## src/rtl/alu_arbiter_pkg.sv

```systemverilog
// alu_arbiter_pkg: opcodes and requester IDs shared by alu_arbiter and alu
package alu_arbiter_pkg;
  localparam logic [1:0] ALU_OP_ADD   = 2'b00;
  localparam logic [1:0] ALU_OP_XOR   = 2'b01;
  localparam logic [1:0] ALU_OP_PASSB = 2'b10;
  localparam logic [1:0] ALU_OP_SUB   = 2'b11;
  localparam logic REQ_ID0 = 1'b0;
  localparam logic REQ_ID1 = 1'b1;
endpackage

```

## src/rtl/alu.sv

```systemverilog
// alu: combinational add/xor/pass-b/subtract with zero flag, modulo 2^WIDTH
module alu
  import alu_arbiter_pkg::*;
#(
  parameter int WIDTH = 16
) (
  input  logic [WIDTH-1:0] a,
  input  logic [WIDTH-1:0] b,
  input  logic [1:0]       op,
  output logic [WIDTH-1:0] result,
  output logic             zero
);
  always_comb begin
    result = op == ALU_OP_ADD ? a + b :
             op == ALU_OP_XOR ? a ^ b :
             op == ALU_OP_PASSB ? b : a - b;
    zero = result == '0;
  end
endmodule

```

## src/rtl/alu_arbiter.sv

```systemverilog
// alu_arbiter: shares one alu between two valid/ready requesters with a one-entry response slot.
// ALU_ARB_ROUND_ROBIN_EN selects round-robin arbitration; otherwise requester 0 has fixed priority.
module alu_arbiter
  import alu_arbiter_pkg::*;
#(
  parameter int WIDTH = 16
) (
  input  logic             clk,
  input  logic             rst,
  input  logic             req0_valid,
  output logic             req0_ready,
  input  logic [WIDTH-1:0] req0_a,
  input  logic [WIDTH-1:0] req0_b,
  input  logic [1:0]       req0_op,
  input  logic             req1_valid,
  output logic             req1_ready,
  input  logic [WIDTH-1:0] req1_a,
  input  logic [WIDTH-1:0] req1_b,
  input  logic [1:0]       req1_op,
  output logic             rsp_valid,
  input  logic             rsp_ready,
  output logic             rsp_id,
  output logic [WIDTH-1:0] rsp_result,
  output logic             rsp_zero
);
  logic             slot_free, grant, accept, zero;
  logic [WIDTH-1:0] a, b, result;
  logic [1:0]       op;
  logic             rsp_valid_d, rsp_valid_q, rsp_id_d, rsp_id_q, rsp_zero_d, rsp_zero_q;
  logic [WIDTH-1:0] rsp_result_d, rsp_result_q;
`ifdef ALU_ARB_ROUND_ROBIN_EN
  logic prio_d, prio_q;
  always_comb begin
    grant  = req1_valid && (!req0_valid || prio_q == REQ_ID1);
    prio_d = accept ? ~grant : prio_q;
  end
  always_ff @(posedge clk)
    prio_q <= rst ? REQ_ID0 : prio_d;
`else
  always_comb grant = req1_valid && !req0_valid;
`endif
  always_comb begin
    slot_free  = !rsp_valid_q || rsp_ready;
    req0_ready = slot_free && grant == REQ_ID0 && req0_valid && !rst;
    req1_ready = slot_free && grant == REQ_ID1 && req1_valid && !rst;
    accept     = req0_ready || req1_ready;
    a  = grant ? req1_a : req0_a;
    b  = grant ? req1_b : req0_b;
    op = grant ? req1_op : req0_op;
    rsp_valid_d  = accept || (rsp_valid_q && !rsp_ready);
    rsp_id_d     = accept ? grant : rsp_id_q;
    rsp_result_d = accept ? result : rsp_result_q;
    rsp_zero_d   = accept ? zero : rsp_zero_q;
  end
  alu #(.WIDTH(WIDTH)) u_alu (
    .a(a), .b(b), .op(op), .result(result), .zero(zero)
  );
  always_ff @(posedge clk) begin
    if (rst) begin
      rsp_valid_q  <= 1'b0;
      rsp_id_q     <= REQ_ID0;
      rsp_result_q <= '0;
      rsp_zero_q   <= 1'b0;
    end else begin
      rsp_valid_q  <= rsp_valid_d;
      rsp_id_q     <= rsp_id_d;
      rsp_result_q <= rsp_result_d;
      rsp_zero_q   <= rsp_zero_d;
    end
  end
  assign rsp_valid  = rsp_valid_q;
  assign rsp_id     = rsp_id_q;
  assign rsp_result = rsp_result_q;
  assign rsp_zero   = rsp_zero_q;
endmodule

```

## config.mk

```make
export PLATFORM = ihp-sg13g2
export DESIGN_NAME = alu_arbiter
export DESIGN_NICKNAME = d
export VERILOG_FILES = /design/src/rtl/alu_arbiter_pkg.sv /design/src/rtl/alu.sv /design/src/rtl/alu_arbiter.sv
export SDC_FILE = /design/constraint.sdc
export NUM_CORES = 1
export LEC_CHECK = 0
export BUFFER_PORTS_ARGS = -buffer_cell sg13g2_buf_2
export CAP_MARGIN = 30
export CORE_UTILIZATION = 38
export CTS_BUF_LIST = sg13g2_buf_4 sg13g2_buf_8 sg13g2_buf_16
export CTS_CLUSTER_DIAMETER = 40
export CTS_CLUSTER_SIZE = 4
export DETAILED_ROUTE_END_ITERATION = 12
export HOLD_SLACK_MARGIN = 0.1
export PLACE_DENSITY = 0.7
export REMOVE_ABC_BUFFERS = 1
export SYNTH_ARGS = -nofsm -noshare
export SYNTH_HDL_FRONTEND = slang
export SYNTH_HIERARCHICAL = 1
export SYNTH_SLANG_ARGS = --single-unit
```

## constraint.sdc

```tcl
create_clock -name clk -period 3.4 [get_ports clk]
set_input_delay 0.51 -clock clk [delete_from_list [all_inputs] [get_ports clk]]
set_output_delay 0.51 -clock clk [all_outputs]
set_load 0.02 [all_outputs]
```

==> results.cfg, run 1 <==
[clocking]
cts_tree = done
clock-sinks = 19
cts_root_buf = buf_4
clk_pin_slew_worst_paths_ns = 0.04
cts-htree-levels = 2
cts_inserted_buffers = 5
clk_latency_ns = 0.18
cts_max_path_buffers = 2

[grt]
grt_overflow = 0
grt_pass1_wl_mm = 25.0
antenna_found_initial = 0
grt_pass1_vias = 4085
grt_max_degree = 9
grtUsageTotal_pct = 7.43

[layout]
layout-drive-gt1-share_pct = 20.0
utilization_pct = 44.2
layoutNonFillerInstCount = 651
nNetsFinal = 725
regArea_um2 = 931
n_fill_cell = 1122
antenna_cells = 0
area_delta_synth_final_pct = 13.6
multi_input_area_um2 = 4820

[power]
swShare_pct = 34.1
total_power_uw = 972
clockPowerShare_pct = 10.5
ir_drop_mv = 5.41
p_int_uw = 640
seq_power_share_pct = 37.1
combPwrFrac_pct = 52.4
cellLeakagePower_nw = 606
power-per-cell-area_nw_per_um2 = 131
p_sw_uw = 331

[timing]
hold_violations = 0
tightest_slew_ns = 0.349
setup_slack_ns = 0.226
max_freq_mhz = 315
setup_viol = 0
finClkSkew_ns = 0.00112
fanout_violations = 0
maxSlewViolCount = 0
min_period_ns = 3.17
period_share_pct = 93.3
relSlewSlack_pct = 86.1
rsz0062_at_grt = false

[drt]
avgRoutedWirePerCell_um = 23.8
metal2Wirelength_mm = 7.95
routed_wl_mm = 15.5
dr.pass1.iters = 4
route.metal3.wl_mm = 7.07
metal4_length_um = 479
drt_first_iter_violations = 349
drc = 0
viasPerCell = 6.24
vias = 4059
drtAntennaViolNets = 0

[synth]
synthSimpleGateAreaFrac_pct = 34.8
syn-instance-count = 523
synth.most_common_cell = mux2_1
yosys.area.top_type = dfrbpq_1
synth_ff_type = dfrbpq_1
synth_compound_area_share_pct = 18.4
synth_common_cells = mux2_1 (50), nor2_1 (37), o21ai_1 (37), nand2_1 (34), nor2b_1 (33)
syn_area_per_cell_um2 = 12.5
synth_comb_area_leader = simple AND/OR/NAND/NOR gates
synth_xor_area_share_pct = 4.00
yosys_warnings = 4
synth_mux_area_share_pct = 16.3
ys_seq_area_share_pct = 14.2
synth-seq-cells = 19
syn_area_um2 = 6530
synth_top_area_share_pct = 14.2
synthTopCellsByArea = dfrbpq_1 (14%), mux2_1 (14%), o21ai_1 (5.1%)
ys_types = 39

[setup_path]
startpoint_type = input pin
slowest_stage = a221oi_1
path_class = in2reg
end_kind = flop
r2r-start = rsp_valid
critical_path.startpoint = req1_valid
worstReg2RegEnd = rsp_zero
reg2reg_slack_ns = 2.15
path_cells = buf_2 > nor2b_2 > buf_8 > buf_4 > buf_1 > mux2_1 > buf_1 > nand2b_1 > a221oi_1 > o21ai_1 > o21ai_1 > a21o_1 > nand4_1 > a221oi_1 > nand4_1 > or4_1 > or4_1 > nor4_2 > mux2_2
reg2regPathDepth = 5
critical_path.max_stage_delay_ns = 0.26
cp_max_fo = 8
cp.arrival_ns = 3.24
cp_data_required_time_ns = 3.47

[worst_hold_path]
hold_path_depth = 2
whs_endpoint = rsp_id
hold_class = reg2reg
hold_start = rsp_id

[place]
dp_slack_ns = -0.0524
gp_congestion = 0.523
io_buffers = 93
dp_hpwl_mm = 13.2
placed_cells = 636

[die]
rows = 34
initial_utilization_pct = 38.9
die_y_um = 166
die_x_um = 166
coreArea_um2 = 16800
taps = 0
dieArea_um2 = 27600
pin_count = 94

[run_status]
status = completed

[flow_run]
max_cap_viol_count = 0
==> routing by layer <==
metal	part of all wire (%)	vias to the layer above	global-route usage [%]
Metal1	-	2109	-
Metal2	51	1849	18.4
Metal3	46	99	12.0
Metal5	0.077	-	0
Metal4	3.1	2	0.115
==> power groups by stage <==
stage                     logic [mW]  registers (mW)  clock network (mW)
after detailed placement       0.498           0.365                   0
after global routing           0.562           0.364               0.115
after global placement         0.489           0.364                   0
after CTS                      0.499           0.362               0.105
final                          0.509           0.361               0.102
after floorplan                0.325           0.384                   0
==> critical path: cells and delay by family <==
kind,cells,cell delay (ns)
compound gates,5,0.89
mux,2,0.28
simple gates,7,1.01
buf+inv,5,0.54
==> layout by cell type (no fill, tap or decap), drive strengths merged <==
master  Yosys  layout
nor2       38      38
a21o       14      14
a21oi      24      24
nand3b      4       4
buf        49     158
mux2       58      58
tiehi       1      19
inv        26      27
nand2      35      35
and3        7       7
nand4      10      10
o21ai      37      37
nor2b      37      37
xor2        3       3
dfrbpq     19      19
nand3      19      19
or2        13      13
or3         5       5
or4         5       5
a221oi     23      23
nor4       18      18
nor3       23      23
and4        1       1
xnor2      15      15
and2       10      10
nand2b     17      17
a22oi      12      12
==> cell families (layout without fill, tap and decap cells) <==
logic type,after synthesis,after routing
muxes,58,58
other,1,19
DFF,19,19
xor gates and xnor gates,18,18
AOI/OAI and AO/OA,110,110
buffers and inverters,75,185
and+or+nand+nor,242,242
==> how the worst max path moves through the flow <==
stage | slack (ns) | endpoint | depth (start not counted)
6_report | 0.23 | rsp_zero | 19
5_1_grt | 0.04 | rsp_zero | 19
4_1_cts | 0.13 | rsp_zero | 18
3_5_place_dp | -0.05 | rsp_zero | 18
3_3_place_gp | 0.005 | rsp_zero | 18
2_1_floorplan | -0.55 | rsp_zero | 14
==> sequential cells by signal, summed over array words and instances, names as in the netlist <==
name        count
rsp_id          1
rsp_result     16
rsp_valid       1
rsp_zero        1
==> cell type report <==
cell class              instances  share of cell area [%]
multi-input cells             428                    64.9
tie cells                      19                    1.86
inverters                      26                    1.91
clock inverters                 1                  0.0733
repair buffers                153                    17.7
flip-flops and latches         19                    12.5
clock buffers                   5                   0.978
==> stage by stage <==
step | TNS, ns | instance area, um^2 | hold slack (ns)
after floorplan | -2.08 | 6010 | 0.321
after global placement | 0 | 7260 | 0.276
after detailed placement | -0.0524 | 7260 | 0.278
after CTS | 0 | 7330 | 0.289
after global routing | 0 | 7420 | 0.319
final | 0 | 7420 | 0.286
==> repair_timing <==
| action | CTS | global route |
|---|---|---|
| setup endpoints to repair | 0 | 2 |
| setup buffers | 0 | 9 |
| hold buffers | 0 | 0 |
| gates resized for setup | 0 | 4 |
| endpoints found under the hold margin | 0 | 0 |
(Power assumes the default switching activity.)
==> run 2, diff against run 1 <==
--- a/config.mk
+++ b/config.mk
@@ -5,6 +5,7 @@
 export SDC_FILE = /design/constraint.sdc
 export NUM_CORES = 1
 export LEC_CHECK = 0
+export ABC_AREA = 1
 export BUFFER_PORTS_ARGS = -buffer_cell sg13g2_buf_2
 export CAP_MARGIN = 30
 export CORE_UTILIZATION = 38
@@ -13,7 +14,7 @@
 export CTS_CLUSTER_SIZE = 4
 export DETAILED_ROUTE_END_ITERATION = 12
 export HOLD_SLACK_MARGIN = 0.1
-export PLACE_DENSITY = 0.7
+export PLACE_DENSITY = 0.72
 export REMOVE_ABC_BUFFERS = 1
 export SYNTH_ARGS = -nofsm -noshare
 export SYNTH_HDL_FRONTEND = slang
==> results.cfg, run 2 <==
[run_status]
status = completed

[drt]
metal2Wirelength_mm = 6.53
drc = 0
drtAntennaViolNets = 0
top_layer_used = Metal5
drt_first_iter_violations = 137
route.metal3.wl_mm = 4.46
vias = 3093
routed_wl_mm = 11.5
avgRoutedWirePerCell_um = 19.8
viasPerCell = 5.31
metal4_length_um = 503
dr.pass1.iters = 4

[timing]
hold_violations = 0
relSlewSlack_pct = 86.0
max_freq_mhz = 322
min_period_ns = 3.11
finClkSkew_ns = 0.00690
period_share_pct = 91.4
maxSlewViolCount = 0
rsz0062_at_grt = false
fin_tns_setup_ns = 0
tightest_slew_ns = 0.352
setup_viol = 0
fanout_violations = 0

[layout]
final_common_cell = buf_2
utilization_pct = 47.5
area_delta_synth_final_pct = 21.0
largest_register_ffs = 16
antenna_cells = 0
layout-drive-gt1-share_pct = 29.7
nNetsFinal = 656
final_cell_mix = buf_2 (94), nand2_1 (70), inv_1 (63), nand2_2 (52), mux2_1 (32)

[grt]
grt_max_degree = 9
grtUsageTotal_pct = 6.66
grt_overflow = 0
antenna_found_initial = 0
grt_pass1_vias = 3063
grt_pass1_wl_mm = 18.4

[clocking]
cts_tree = done
clock-sinks = 19
cts_root_buf = buf_4
cts-htree-levels = 2
clk_pin_slew_worst_paths_ns = 0.04
clk_latency_ns = 0.19
cts_max_path_buffers = 2
cts_inserted_buffers = 5

[setup_path]
cp_data_required_time_ns = 3.47
path_class = in2reg
critical_path.max_stage_delay_ns = 0.22
cp.buffers_inverters = 5
crit_top_cell = nand2_1
startpoint_type = input pin
end_kind = flop
slowest_stage = mux2_2
path_delay_family = simple AND/OR/NAND/NOR gates
cp.arrival_ns = 3.17
cp_max_fo = 8

[power]
total_power_uw = 838
power-per-cell-area_nw_per_um2 = 135
ir_drop_mv = 3.50
cellLeakagePower_nw = 456

[synth]
synth_ff_type = dfrbpq_1
syn-instance-count = 446
yosys.area.top_type = dfrbpq_1
synth.most_common_cell = nand2_1
yosys_warnings = 4
synth-seq-cells = 19
syn_area_um2 = 5150
syn_area_per_cell_um2 = 11.5
synth_common_cells = nand2_1 (70), inv_1 (62), nand2_2 (52), mux2_1 (34), nand2b_1 (28)
ys_seq_area_share_pct = 18.1
synth_mux_area_share_pct = 12.0
synthTopCellsByArea = dfrbpq_1 (18%), mux2_1 (12%), nand2_2 (11%)
synth_compound_area_share_pct = 11.7
ys_types = 30
synth_top_area_share_pct = 18.1
synth_xor_area_share_pct = 5.92
synth_comb_area_leader = simple AND/OR/NAND/NOR gates
synthSimpleGateAreaFrac_pct = 40.7

[die]
coreArea_um2 = 13100
initial_utilization_pct = 39.3
die_y_um = 151
taps = 0
pin_count = 94
die_x_um = 151
rows = 30
dieArea_um2 = 22900

[place]
io_buffers = 93
gp_congestion = 0.529
dp_hpwl_mm = 10.0

[flow_run]
max_cap_viol_count = 0

[worst_hold_path]
hold_class = reg2reg
## run 2: what timing repair did
action                                  CTS  global route
setup buffers                             0             1
gates resized for setup                   0             6
hold buffers                              0             0
endpoints found under the setup margin    0             2
endpoints found under the hold margin     0             0
## run 2: area by class of cell
cell class,count,area [um^2]
Inverter,65,374
Sequential cell,19,931
Tie cell,19,138
Fill cell,850,6890
Clock buffer,5,72.6
Timing Repair Buffer,124,1090
Multi-Input combinational cell,349,3620
Clock inverter,1,5.44
## run 2: cells by family after synthesis
group,Yosys count
compound gates,60
mux,34
buf+inv,77
other cells,1
flops,19
simple gates,234
xor+xnor,21
## run 2: per-stage QoR
| stage | std cells | area (um^2) | hold WS, ns | setup slack [ns] |
|---|---|---|---|---|
| after global placement | 575 | 6120 | 0.297 | 0.106 |
| after detailed placement | 575 | 6120 | 0.303 | 0.0393 |
| after floorplan | 452 | 5060 | 0.339 | -0.594 |
| after CTS | 581 | 6200 | 0.316 | 0.227 |
| after global routing | 582 | 6230 | 0.343 | 0.00178 |
| final | 582 | 6230 | 0.310 | 0.292 |
## run 2: worst min-delay path: cells and delay by family (launching register included)
kind | cells | cell delay (ns)
flip-flops | 1 | 0.18
AND/OR/NAND/NOR | 2 | 0.09
## run 2: power breakdown
group	switching, mW	internal (mW)
Clock	0.0524	0.0549
Combinational	0.220	0.177
Sequential	0.00570	0.327
## run 2: per-layer routing
layer / track usage (%) / up-vias
Metal1: - / 1680
Metal2: 18.2 / 1307
Metal3: 9.41 / 102
Metal4: 0.197 / 4
Metal5: 0 / -
## run 2: path summary, 6_finish.rpt
path / cells past startpoint / start / to / slack, ns
setup / recovery: 32 / req1_valid / rsp_zero / 0.29
hold / removal: 2 / rsp_id / rsp_id / 0.31
setup reg to reg: 5 / rsp_valid / rsp_result[3] / 2.43
hold reg to reg: 2 / rsp_id / rsp_id / 0.31
==> run 3, diff against run 2 <==
--- a/config.mk
+++ b/config.mk
@@ -6,7 +6,7 @@
 export NUM_CORES = 1
 export LEC_CHECK = 0
 export ABC_AREA = 1
-export BUFFER_PORTS_ARGS = -buffer_cell sg13g2_buf_2
+export BUFFER_PORTS_ARGS = -buffer_cell sg13g2_buf_1
 export CAP_MARGIN = 30
 export CORE_UTILIZATION = 38
 export CTS_BUF_LIST = sg13g2_buf_4 sg13g2_buf_8 sg13g2_buf_16
==> constraint.sdc (replaced) <==
create_clock -name clk -period 3.9 [get_ports clk]
set_input_delay 0.585 -clock clk [delete_from_list [all_inputs] [get_ports clk]]
set_output_delay 0.585 -clock clk [all_outputs]
set_load 0.02 [all_outputs]
==> results.cfg, run 3 (synthesis gave the netlist of run 2 again) <==
[grt]
antenna_found_initial = 0
grtUsageTotal_pct = 6.41
grt_overflow = 0
grt_max_degree = 9
grt_pass1_vias = 3039
grt_pass1_wl_mm = 17.7

[worst_hold_path]
hold_class = reg2reg
hold_path_depth = 2
hold_start = rsp_id
whs_endpoint = rsp_id

[timing]
rsz0062_at_grt = false
max_freq_mhz = 294
tightest_slew_ns = 0.254
setup_slack_ns = 0.493
period_share_pct = 87.4
relSlewSlack_pct = 89.9
hold_violations = 0
finClkSkew_ns = 0.00623
maxSlewViolCount = 0
fanout_violations = 0
setup_viol = 0
min_period_ns = 3.41

[clocking]
cts_root_buf = buf_4
cts-htree-levels = 2
clk_pin_slew_worst_paths_ns = 0.04
clk_latency_ns = 0.19
cts_max_path_buffers = 2
holdBufCountCts = 0
cts_inserted_buffers = 5
clock-sinks = 19
post-cts-setup-buffers = 0
cts_tree = done

[setup_path]
cp_max_fo = 8
reg2reg_slack_ns = 2.92
cp_data_required_time_ns = 3.96
end_kind = flop
path_class = in2reg
worstReg2RegEnd = rsp_result[0]
cp.arrival_ns = 3.46
slowest_stage = mux2_1
critical_path.max_stage_delay_ns = 0.21
crit_top_cell = nand2_1
reg2regPathDepth = 7
startpoint_type = input pin
r2r-start = rsp_valid

[power]
ir_drop_mv = 1.98
power-per-cell-area_nw_per_um2 = 119
total_power_uw = 711
cellLeakagePower_nw = 466

[drt]
drtAntennaViolNets = 0
vias = 2959
routed_wl_mm = 11.2
dr.pass1.iters = 4
avgRoutedWirePerCell_um = 19.6
drc = 0
viasPerCell = 5.17
drt_first_iter_violations = 104

[die]
die_y_um = 151
coreArea_um2 = 13100
dieArea_um2 = 22900
initial_utilization_pct = 39.3
taps = 0
rows = 30
die_x_um = 151
pin_count = 94

[place]
io_buffers = 93
dp_slack_ns = 0.119
gp_congestion = 0.527
dp_hpwl_mm = 9.75

[layout]
final_cell_mix = buf_1 (113), nand2_1 (70), inv_1 (63), nand2_2 (52), mux2_1 (34)
regArea_um2 = 931
nNetsFinal = 646
multi_input_area_um2 = 3620
area_delta_synth_final_pct = 15.9
antenna_cells = 0
final_common_cell = buf_1
layout-drive-gt1-share_pct = 13.3
largest_register_ffs = 16
n_fill_cell = 861

[run_status]
status = completed

[flow_run]
max_cap_viol_count = 0
## run 3: per-stage QoR
stage	instance area (um^2)	std cells	util (%)	TNS [ns]	hold slack, ns
2_1_floorplan	5060	452	-	-0.345	0.339
3_3_place_gp	5890	566	44.9	0	0.295
3_5_place_dp	5890	566	44.9	0	0.294
4_1_cts	5970	572	45.5	0	0.306
5_1_grt	5970	572	45.5	0	0.330
6_report	5970	572	45.5	0	0.298
## run 3: worst max path at each step
| stage | startpoint | end | slack (ns) | cells past startpoint |
|---|---|---|---|---|
| 3_5_place_dp | req1_valid | rsp_zero | 0.12 | 29 |
| 3_3_place_gp | req1_valid | rsp_zero | 0.22 | 29 |
| 4_1_cts | req1_valid | rsp_zero | 0.31 | 29 |
| 6_report | req1_valid | rsp_zero | 0.49 | 30 |
| 5_1_grt | req1_valid | rsp_zero | 0.10 | 30 |
| 2_1_floorplan | req1_valid | rsp_zero | -0.17 | 26 |
## run 3: final cells by class
cell class / count / share of cell area (%)
multi-input combinational: 349 / 60.6
sequential: 19 / 15.6
timing repair buffer: 114 / 13.9
inverter: 65 / 6.26
tie: 19 / 2.31
clock buffer: 5 / 1.22
clock inverter: 1 / 0.0912
## run 3: critical path, delay by kind of cell
kind	cells	cell delay (ns)
compound gates	5	0.60
xor+xnor	1	0.20
buf+inv	6	0.61
mux	1	0.21
simple gates	17	1.26
## run 3: report_power, final
group | total (mW) | internal [mW] | switching, mW
clock | 0.0931 | 0.0479 | 0.0448
combinational | 0.329 | 0.139 | 0.189
sequential | 0.290 | 0.285 | 0.00487
## run 3: repair_timing
action | 4_1_cts | 5_1_grt
endpoints found under the setup margin | 0 | 1
hold endpoints to repair | 0 | 0
gates resized for setup | 0 | 1
## run 3: routing by layer
layer   GRT usage [%]  up-vias  wire length (um)
Metal1              -     1654                 -
Metal2           17.2     1244              6430
Metal3           9.36       61              4420
Metal4              0        0               386
Metal5              0        -                 0
